==> src/rtl/mux4_arb_pkg.sv <==
// Shared types and constants for the 4-lane round-robin mux arbiter.
package mux4_arb_pkg;

  typedef enum logic {
    IDLE  = 1'b0,
    GRANT = 1'b1
  } state_e;

  localparam int unsigned LANES = 4;
  localparam int unsigned IDXW  = 2;

  // {s0,s1} select codes per lane
  localparam logic [1:0] SEL_A = 2'b00;
  localparam logic [1:0] SEL_B = 2'b01;
  localparam logic [1:0] SEL_C = 2'b10;
  localparam logic [1:0] SEL_D = 2'b11;

  function automatic logic [1:0] lane_sel(input logic [IDXW-1:0] idx);
    logic [1:0] sel;
    case (idx)
      2'd0:    sel = SEL_A;
      2'd1:    sel = SEL_B;
      2'd2:    sel = SEL_C;
      default: sel = SEL_D;
    endcase
    return sel;
  endfunction

  function automatic logic [LANES-1:0] lane_onehot(input logic [IDXW-1:0] idx);
    return LANES'(1) << idx;
  endfunction

endpackage

==> src/rtl/mux4x1_using_terinary_dut.sv <==
// One-bit 4:1 mux built from nested ternaries; lane index = {s0,s1}.
module mux4x1_using_terinary_dut (
  input  logic a,
  input  logic b,
  input  logic c,
  input  logic d,
  input  logic s0,
  input  logic s1,
  output logic y
);

  assign y = s0 ? (s1 ? d : c) : (s1 ? b : a);

endmodule

==> src/rtl/rr_pick4.sv <==
// Combinational round-robin picker: first set request scanning upward from start_i with wrap.
module rr_pick4
  import mux4_arb_pkg::*;
(
  input  logic [LANES-1:0] req_i,
  input  logic [IDXW-1:0]  start_i,
  output logic             found_o,
  output logic [LANES-1:0] pick_o,
  output logic [IDXW-1:0]  idx_o
);

  logic [IDXW-1:0] cand;

  // Scan in reverse so the candidate closest to start_i is written last and wins.
  always_comb begin
    found_o = 1'b0;
    idx_o   = '0;
    cand    = '0;
    for (int k = LANES - 1; k >= 0; k--) begin
      cand = start_i + IDXW'(k);
      if (req_i[cand]) begin
        found_o = 1'b1;
        idx_o   = cand;
      end
    end
    pick_o = found_o ? lane_onehot(idx_o) : '0;
  end

endmodule

==> src/rtl/mux4_rr_arbiter.sv <==
// Round-robin arbiter driving a shared 4:1 mux datapath with registered grant, select and data.
// Optional forced rotation after HOLD_MAX grant cycles: define MUX4_ARB_HOLD_LIMIT_EN.
module mux4_rr_arbiter
  import mux4_arb_pkg::*;
#(
  parameter int unsigned DW       = 1,
  parameter int unsigned HOLD_MAX = 4
) (
  input  logic          clk,
  input  logic          rst,
  input  logic [3:0]    req,
  input  logic [DW-1:0] a,
  input  logic [DW-1:0] b,
  input  logic [DW-1:0] c,
  input  logic [DW-1:0] d,
  output logic [3:0]    gnt,
  output logic          s0,
  output logic          s1,
  output logic [DW-1:0] y,
  output logic          y_valid,
  output logic          busy
);

  localparam logic [7:0] HOLD_LAST = 8'(HOLD_MAX - 1);

  state_e          state_q;
  logic [3:0]      gnt_q;
  logic            s0_q;
  logic            s1_q;
  logic [DW-1:0]   y_q;
  logic            y_valid_q;
  logic [IDXW-1:0] last_q;
  logic [7:0]      hold_cnt_q;

  logic [IDXW-1:0] cur_idx_c;
  logic [IDXW-1:0] base_c;
  logic [IDXW-1:0] start_c;
  logic            found_c;
  logic [3:0]      pick_c;
  logic [IDXW-1:0] pick_idx_c;
  logic [DW-1:0]   mux_y_c;
  logic            release_c;
  logic            preempt_c;
  logic [7:0]      hold_inc_c;

  assign cur_idx_c = {s0_q, s1_q};
  // Idle scans after the last served lane; a releasing grant scans after itself.
  assign base_c    = (state_q == GRANT) ? cur_idx_c : last_q;
  assign start_c   = base_c + IDXW'(1);
  assign release_c = ~req[cur_idx_c];
  assign hold_inc_c = (hold_cnt_q == HOLD_LAST) ? hold_cnt_q : hold_cnt_q + 8'd1;

`ifdef MUX4_ARB_HOLD_LIMIT_EN
  assign preempt_c = (hold_cnt_q == HOLD_LAST) && (|(req & ~gnt_q));
`else
  assign preempt_c = 1'b0;
`endif

  rr_pick4 u_pick (
    .req_i   (req),
    .start_i (start_c),
    .found_o (found_c),
    .pick_o  (pick_c),
    .idx_o   (pick_idx_c)
  );

  for (genvar i = 0; i < DW; i++) begin : g_mux
    mux4x1_using_terinary_dut u_mux (
      .a  (a[i]),
      .b  (b[i]),
      .c  (c[i]),
      .d  (d[i]),
      .s0 (s0_q),
      .s1 (s1_q),
      .y  (mux_y_c[i])
    );
  end

  always_ff @(posedge clk) begin
    if (rst) begin
      state_q    <= IDLE;
      gnt_q      <= '0;
      s0_q       <= 1'b0;
      s1_q       <= 1'b0;
      y_q        <= '0;
      y_valid_q  <= 1'b0;
      last_q     <= IDXW'(3);
      hold_cnt_q <= '0;
    end else begin
      case (state_q)
        IDLE: begin
          y_valid_q <= 1'b0;
          if (found_c) begin
            state_q      <= GRANT;
            gnt_q        <= pick_c;
            {s0_q, s1_q} <= lane_sel(pick_idx_c);
            hold_cnt_q   <= '0;
          end
        end
        GRANT: begin
          y_q       <= mux_y_c;
          y_valid_q <= 1'b1;
          if (release_c || preempt_c) begin
            last_q     <= cur_idx_c;
            hold_cnt_q <= '0;
            if (found_c) begin
              gnt_q        <= pick_c;
              {s0_q, s1_q} <= lane_sel(pick_idx_c);
            end else begin
              gnt_q        <= '0;
              {s0_q, s1_q} <= SEL_A;
              state_q      <= IDLE;
            end
          end else begin
            hold_cnt_q <= hold_inc_c;
          end
        end
        default: state_q <= IDLE;
      endcase
    end
  end

  assign gnt     = gnt_q;
  assign s0      = s0_q;
  assign s1      = s1_q;
  assign y       = y_q;
  assign y_valid = y_valid_q;
  assign busy    = (state_q == GRANT);

endmodule
==> config.mk <==
export PLATFORM = ihp-sg13g2
export DESIGN_NAME = mux4_rr_arbiter
export DESIGN_NICKNAME = d
export VERILOG_FILES = /design/src/rtl/mux4_arb_pkg.sv /design/src/rtl/mux4x1_using_terinary_dut.sv /design/src/rtl/rr_pick4.sv /design/src/rtl/mux4_rr_arbiter.sv
export SDC_FILE = /design/constraint.sdc
export NUM_CORES = 1
export LEC_CHECK = 0
export ABC_AREA = 1
export BUFFER_PORTS_ARGS = -buffer_cell sg13g2_buf_1
export CORE_AREA = 20 20 83 86
export CTS_CLUSTER_SIZE = 8
export DETAILED_ROUTE_END_ITERATION = 10
export DIE_AREA = 0 0 103 106
export GPL_TIMING_DRIVEN = 0
export HOLD_SLACK_MARGIN = 0.1
export SKIP_LAST_GASP = 1
export SYNTH_ARGS = -nofsm -noshare
export SYNTH_HDL_FRONTEND = slang
export SYNTH_HIERARCHICAL = 1
export SYNTH_SLANG_ARGS = --single-unit
==> constraint.sdc <==
create_clock -name clk -period 3.8 [get_ports clk]
set_clock_uncertainty 0.05 [all_clocks]
set_input_delay 0.76 -clock clk [delete_from_list [all_inputs] [get_ports clk]]
set_output_delay 0.76 -clock clk [all_outputs]
set_load 0.05 [all_outputs]
==> results of run 1 <==
==> routing by layer <==
| metal | up-vias | wire length [um] |
|---|---|---|
| Metal5 | - | 0 |
| Metal4 | 0 | 23 |
| Metal3 | 4 | 1197 |
| Metal2 | 351 | 1659 |
| Metal1 | 463 | - |
==> cell families (layout without fill, tap and decap cells) <==
kind of cell,Yosys count,count (layout),synth area share (%)
buf+inv,18,45,10.84
simple gates,78,78,43.23
compound gates,13,13,7.656
other cells,1,11,0.4711
flops,11,11,34.98
xor+xnor,3,3,2.827
==> layout by cell type (no fill, tap or decap), types with 4 or more instances in the layout <==
| cell type | count |
|---|---|
| nand2_1 | 28 |
| buf_1 | 23 |
| nand3_1 | 21 |
| inv_1 | 12 |
| dfrbpq_1 | 11 |
| tiehi | 11 |
| nor2_1 | 10 |
| a21oi_1 | 9 |
| nand2_2 | 8 |
| nor2_2 | 5 |
| o21ai_1 | 4 |
==> sequential cells by signal, summed over array words and instances (netlist names) <==
name,flops
s1,1
y_valid,1
s0,1
gnt,4
last_q,2
y,1
busy,1
==> power by group <==
| part | internal, uW | total (uW) | switching (uW) |
|---|---|---|---|
| combinational | 141 | 397 | 255 |
| clock | 16.6 | 42.4 | 25.7 |
| sequential | 209 | 224 | 15.2 |
| total | 367 | 664 | 296 |
==> worst reg2reg max path: cells and delay by family, from the launching register on <==
kind                   cells  stage delay, ns
buffers and inverters      6            0.78
AND/OR/NAND/NOR            6            0.65
AO/OA/AOI/OAI              2            0.34
flip-flops                 1            0.20
==> worst max-delay path by stage <==
stage                         to  depth (start not counted)  slack, ns
after detailed placement  gnt[3]                         14       1.68
after floorplan           gnt[3]                         15       1.96
final                     gnt[2]                         14       1.68
after global placement    gnt[2]                          8       1.82
after CTS                 gnt[3]                         14       1.66
after global routing      gnt[3]                         14       1.45
==> final cells by class <==
type	count	area, sq um
Buffer	2	59.88
Inverter	16	107.1
Sequential cell	11	538.9
Multi-Input combinational cell	94	827.4
Fill cell	250	1961
Clock buffer	3	27.22
Clock inverter	1	5.443
Timing Repair Buffer	23	166.9
Tie cell	11	79.83
==> through the flow <==
stage                     instances  hold WS (ns)
after global placement          152        0.2351
final                           161        0.2524
after global routing            161        0.2905
after detailed placement        157        0.2390
after floorplan                 134        0.2368
after CTS                       161        0.2597
==> implementation parameters, run 1 <==
Parameter                              Value

Outcome
  Result of the run    finished clean

Worst setup path
  CP top delay family    buffers and inverters
  CP max-delay cell    o21ai_1
  CP cell instances    buf_4, buf_1, o21ai_1, buf_16, buf_1, inv_4, nand2_1, and2_1, and2_1, nand3_1, buf_1, nand2_1, nand3_1, a21oi_1
  CP Data Required Time    3.80 ns
  Arrival time at the worst endpoint    2.12 ns
  Largest stage delay on the critical path    0.26 ns
  Internal reg-to-reg setup slack    1.68 ns
  Origin of the critical flop-to-flop path    busy
  Highest fanout seen on the critical path    8
  Endpoint class of the critical path    flop
  Number of cell instances on the worst register-to-register path    14
  Reg2reg end    gnt[2]
  CP Class    reg2reg
  Buffers and inverters on the worst path    6
  Most repeated library cell on the critical path    buf_1
  Type of origin of the critical path    flop
  Origin of the worst setup path    busy

Timing
  Post-layout min period    2.123 ns
  Final Cycle Share    55.88%
  Final setup fails    0
  Pins over their fanout limit    0
  Setup total negative slack    0 ns
  Final hold violation count    0
  RSZ-0062 raised after global routing    no
  Worst slew margin    87.02%
  Fin worst setup slack    1.677 ns
  Upper clock frequency limit    470.9 MHz
  Final-report max-slew violation count    0
  Transition time of the tightest slew-check pin    0.3255 ns

Global route
  Via count of the first global-routing pass    850
  All-Layer GR Usage    3.978%
  Routing layer with the top usage in global route    Metal2
  Global routing Metal3 resource utilization    5.793%
  Wire length of the first global-routing pass    4881 um
  GR Layer Usage Metal2    10.90%
  Metal4 track demand over resource in global routing    0%
  Overall overflow remaining after global route    0
  Maximum number of pins on one net before global-route repair    9
  Antenna violations before repair    0

Drt
  TritonRoute pass-1 iters    4
  Drt initial violations    27
  Final WL    2881 um
  Total number of vias    818
  Final ANT Viol Nets    0
  Routed length per placed instance    17.89 um
  Average via count per standard cell    5.081
  Count of unresolved DRC violations after routing    0

Finish
  Final Util    48.03%
  Share of final-layout standard cells stronger than drive strength 1    14.91%
  Number of antenna repair diodes    0
  Post-layout nets    172
  Finished Cell Area    0.001813 sq mm
  Syn-to-layout area delta    17.67%

Clocking
  Root Buffer Master    buf_2
  Number of gates resized after cts    0
  Clock insertion delay at the later pin of the skew report    0.17 ns
  Number of buffers created by CTS    3
  Number of clock sinks    11
  Clock edge transition at the registers on the reported setup and hold paths    0.07 ns
  CTS tree    built
  H-tree Lvls    1
  Clock Tree Buf Depth    2
  CTS Hold Bufs    0
  Total setup buffers inserted after CTS    0

Die
  # rows    16
  Overall die height    106 um
  Placeable core area    0.003774 sq mm
  Horizontal extent of the die    103 um
  Number of placed I/O pins    19
  Number of well-tap cells placed    0
  Starting Density    40.82%
  Total die area    0.01092 sq mm

Synthesis
  Proportion of synthesized chip area in sequential cells    34.98%
  Cell Area, Synth    0.001540 sq mm
  Proportion of netlist area held by the largest area contributor    34.98%
  Largest area contributor in the synthesized netlist    dfrbpq_1
  Area contributors post-synth    dfrbpq_1 (35%), nand2_1 (13%), nand3_1 (12%), nand2_2 (5.7%), a21oi_1 (5.3%)
  Yosys warning total    5
  Ranking of synthesized cells by instance count    nand2_1 (28), nand3_1 (21), dfrbpq_1 (11), inv_1 (11), nor2_1 (10)
  Ys flop type    dfrbpq_1
  Most instantiated library cell after synthesis    nand2_1
  Register bit total from synthesis    11
  Distinct cells, synth    20
  Number of standard cells after synthesis    124
  Synthesized area divided by synthesized cell count    12.42 sq um

Power
  Post-layout total power    663.7 uW
  Max IR drop VDD    3.146 mV
  Power per unit of standard cell area    366.2 mW/mm^2
  Leakage power    0.1257 uW

Min path
  Hold crit path type    reg2reg
  Min-Delay Endpoint    y_valid
  Hold Crit Start    busy
  Number of cells on the worst hold path    2

Placed design
  Hpwl dp    2360 um
  Post-DP Area    0.001780 sq mm
  Pre-CTS setup slack    1.684 ns
  Count of buffers inserted at the top-level ports    18
  Final weighted congestion of routability-driven global placement    0.5029

Flow run
  Max Cap Viol    0
Note: power is estimated with default switching activity, not from simulation.
==> inputs of run 2 (changes only) <==
--- a/config.mk
+++ b/config.mk
@@ -5,7 +5,7 @@
 export SDC_FILE = /design/constraint.sdc
 export NUM_CORES = 1
 export LEC_CHECK = 0
-export ABC_AREA = 1
+export ABC_AREA = 0
 export BUFFER_PORTS_ARGS = -buffer_cell sg13g2_buf_1
 export CORE_AREA = 20 20 83 86
 export CTS_CLUSTER_SIZE = 8
@@ -13,6 +13,7 @@
 export DIE_AREA = 0 0 103 106
 export GPL_TIMING_DRIVEN = 0
 export HOLD_SLACK_MARGIN = 0.1
+export PLACE_DENSITY = 0.66
 export SKIP_LAST_GASP = 1
 export SYNTH_ARGS = -nofsm -noshare
 export SYNTH_HDL_FRONTEND = slang
==> constraint.sdc (replaced) <==
create_clock -name clk -period 1.9 [get_ports clk]
set_clock_uncertainty 0.05 [all_clocks]
set_input_delay 0.38 -clock clk [delete_from_list [all_inputs] [get_ports clk]]
set_output_delay 0.38 -clock clk [all_outputs]
set_load 0.05 [all_outputs]
==> run 2 against run 1 <==
Sequential share of layout area shrank 3.4 points. Non-clock buffer count increased by 15. Routed wire length increased by 21%. Cell area up 14%. Final cell count rose by 1.9%. Register-to-register slack got worse by 1.5 ns. Largest power group is now registers. Synthesized cell count is 6.5% lower. Largest cell class unchanged.
==> implementation parameters, run 2 <==
Parameter                              Value

Power
  Power per unit of standard cell area    378.3 mW/mm^2 (+3.3%)
  Leakage power    0.1154 uW (-8.2%)
  Max IR drop VDD    1.775 mV (-44%)

Clocking
  Clock edge transition at the registers on the reported setup and hold paths    0.07 ns (about the same)
  Clock insertion delay at the later pin of the skew report    0.17 ns (about the same)
  Number of clock sinks    11 (unchanged)
  H-tree Lvls    1 (unchanged)
  Number of buffers created by CTS    3 (unchanged)
  CTS tree    built
  Root Buffer Master    buf_2
  Clock Tree Buf Depth    2 (unchanged)

Die
  Total die area    0.01092 sq mm (unchanged)
  Starting Density    43.85% (+3.0 points)
  Number of well-tap cells placed    0 (unchanged)
  Number of placed I/O pins    19 (unchanged)
  Horizontal extent of the die    103 um (unchanged)
  Overall die height    106 um (unchanged)
  # rows    16 (unchanged)
  Placeable core area    0.003774 sq mm (unchanged)

Finish
  Post-layout nets    175 (+1.7%)
  Layout fillers    233 (-6.8%)
  Max FFs per register    4 (unchanged)
  Share of final-layout standard cells stronger than drive strength 1    12.80% (-2.1 points)
  Finished Cell Area    0.002061 sq mm (+14%)
  Syn-to-layout area delta    24.56%
  Commonest non-fill, non-tap cell in the layout    buf_1
  Final Util    54.62% (+6.6 points)
  Commonest cells after routing, fill and taps aside    buf_1 (31), a21oi_1 (15), nand2_1 (11), tiehi (11)
  Number of antenna repair diodes    0 (unchanged)

Timing
  RSZ-0062 raised after global routing    no
  Final setup fails    0 (unchanged)
  Final Cycle Share    91.54% (+36 points)
  Final-report max-slew violation count    0 (unchanged)
  Transition time of the tightest slew-check pin    0.2393 ns (-0.08615 ns)
  Fin worst setup slack    0.1606 ns (-1.516 ns)
  Setup total negative slack    0 ns (unchanged)
  Pins over their fanout limit    0 (unchanged)
  Final hold violation count    0 (unchanged)
  Post-layout min period    1.739 ns (-0.3840 ns)
  Worst slew margin    90.46% (+3.4 points)
  Upper clock frequency limit    574.9 MHz (+22%)

Worst setup path
  Highest fanout seen on the critical path    8 (unchanged)
  Number of cell instances on the worst register-to-register path    14 (unchanged)
  CP Data Required Time    1.91 ns (-1.89 ns)
  CP max-delay cell    dfrbpq_2
  Reg2reg end    s1
  Most repeated library cell on the critical path    buf_1
  CP top delay family    buffers and inverters
  Arrival time at the worst endpoint    1.75 ns (-0.37 ns)
  Buffers and inverters on the worst path    8 (+2)
  CP cell instances    buf_2, buf_8, mux2_1, xnor2_1, buf_16, buf_4, nor2b_2, buf_1, buf_1, buf_1, buf_1, a221oi_1, nand3_1, nand2b_1
  Endpoint class of the critical path    flop
  Largest stage delay on the critical path    0.22 ns (-0.04 ns)
  Type of origin of the critical path    flop
  Internal reg-to-reg setup slack    0.16 ns (-1.52 ns)
  CP Class    reg2reg
  Origin of the critical flop-to-flop path    busy

Placed design
  Count of buffers inserted at the top-level ports    17 (-1)
  Hpwl dp    2739 um (+16%)
  Post-DP Area    0.001909 sq mm (+7.2%)
  Final weighted congestion of routability-driven global placement    0.5134 (+2.1%)
  Pre-CTS setup slack    -0.3116 ns (-1.996 ns)

Flow run
  Max Cap Viol    0 (unchanged)

Synthesis
  Number of standard cells after synthesis    116 (-6.5%)
  Proportion of synthesized chip area in sequential cells    32.57% (-2.4 points)
  Register bit total from synthesis    11 (unchanged)
  Ranking of synthesized cells by instance count    a21oi_1 (17), dfrbpq_1 (11), nand2_1 (11)
  Proportion of netlist area held by the largest area contributor    32.57% (-2.4 points)
  Distinct cells, synth    24 (+20%)
  Area contributors post-synth    dfrbpq_1 (33%), a21oi_1 (9.3%), buf_16 (5.5%), nand2b_1 (4.9%), nand2_1 (4.8%)
  Yosys warning total    5 (unchanged)
  Cell Area, Synth    0.001655 sq mm (+7.4%)
  Largest area contributor in the synthesized netlist    dfrbpq_1
  Ys flop type    dfrbpq_1
  Synthesized area divided by synthesized cell count    14.26 sq um (+15%)
  Most instantiated library cell after synthesis    a21oi_1

Global route
  Via count of the first global-routing pass    924 (+8.7%)
  Maximum number of pins on one net before global-route repair    9 (unchanged)
  Overall overflow remaining after global route    0 (unchanged)
  All-Layer GR Usage    4.701% (+0.72 points)
  Wire length of the first global-routing pass    5695 um (+17%)
  Antenna violations before repair    0 (unchanged)

Drt
  Top layer reached by signal wires    Metal4
  Count of unresolved DRC violations after routing    0 (unchanged)
  Routed length per placed instance    21.34 um (+19%)
  Metal3 wire length    1384 um (+16%)
  TritonRoute pass-1 iters    4 (unchanged)
  Drt initial violations    48 (+78%)
  Final WL    3500 um (+21%)
  Average via count per standard cell    5.543 (+9.1%)
  Total number of vias    909 (+11%)
  Wire length on Metal2    2008 um (+21%)
  Final ANT Viol Nets    0 (unchanged)
  Metal4 Wirelength    107 um (+370%)

Min path
  Hold crit path type    reg2reg
  Number of cells on the worst hold path    2 (unchanged)
  Min-Delay Endpoint    gnt[2]
  Hold Crit Start    gnt[2]

Outcome
  Result of the run    finished clean
-- run 2: cell count changes after synthesis, sizes merged, moves of 4 or more --
cell / delta
nand2: -25
nand3: -17
a21oi: +9
inv: -9
nand2b: +8
a221oi: +5
nor2: -5
a22oi: +4
buf: +4
mux2: +4
nor2b: +4
-- run 2: logic make-up (layout without fill, tap and decap cells) --
logic type	after synthesis	count (layout)	synth area share, %
buf+inv	13	51	9.869
simple gates	50	50	26.21
xor+xnor	1	1	0.8773
mux	6	6	8.992
compound gates	34	34	21.05
other cells	1	11	0.4386
flops	11	11	32.57
-- run 2: worst max-delay path by stage --
| stage | depth (start not counted) | endpoint | slack [ns] | from |
|---|---|---|---|---|
| 2_1_floorplan | 11 | gnt[2] | 0.08 | s1 |
| 3_3_place_gp | 10 | gnt[2] | 0.01 | busy |
| 3_5_place_dp | 14 | gnt[2] | -0.31 | s1 |
| 4_1_cts | 14 | gnt[0] | 0.005 | s1 |
| 5_1_grt | 13 | gnt[0] | 0.01 | s1 |
| 6_report | 14 | s1 | 0.16 | busy |
-- run 2: layout make-up --
cell class | count | area [sq um] | share of cell area, %
multi-input combinational | 91 | 963.4 | 46.74
tie | 11 | 79.83 | 3.873
sequential | 11 | 542.5 | 26.32
timing repair buffer | 34 | 279.4 | 13.56
buffer | 6 | 125.2 | 6.074
clock inverter | 1 | 5.443 | 0.2641
clock buffer | 3 | 27.22 | 1.320
inverter | 7 | 38.10 | 1.849
-- run 2: through the flow --
step | power (uW) | instances | hold slack, ns
floorplan | 601.3 | 126 | 0.2476
global placement | 648.9 | 143 | 0.2360
detailed placement | 664.6 | 151 | 0.2520
CTS | 759.1 | 157 | 0.2696
global route | 822.9 | 164 | 0.2595
finish | 779.7 | 164 | 0.2715
-- run 2: what timing repair did --
| action | CTS | global route |
|---|---|---|
| resized for setup | 8 | 7 |
| hold buffers | 0 | 0 |
| pin swaps | 2 | 6 |
| setup endpoints to repair | 6 | 3 |
| setup buffers | 2 | 8 |
-- run 2: where the power goes --
group | total (uW) | internal [uW] | switching [uW]
logic | 336 | 165 | 170
registers | 359 | 345 | 13.9
clock network | 84.8 | 33.2 | 51.5
-- run 2: worst register-to-register path: stages (launching register included) --
cell	delay [ns]
dfrbpq_2	0.22
buf_2	0.10
buf_8	0.09
mux2_1	0.16
xnor2_1	0.15
buf_16	0.11
buf_4	0.09
nor2b_2	0.09
buf_1	0.07
buf_1	0.06
buf_1	0.06
buf_1	0.07
a221oi_1	0.15
nand3_1	0.11
nand2b_1	0.05
-- run 2: layer usage --
| layer | up-vias | global-route usage [%] |
|---|---|---|
| Metal4 | 0 | 0 |
| Metal3 | 19 | 6.419 |
| Metal5 | - | 0 |
| Metal2 | 385 | 13.47 |
| Metal1 | 505 | - |
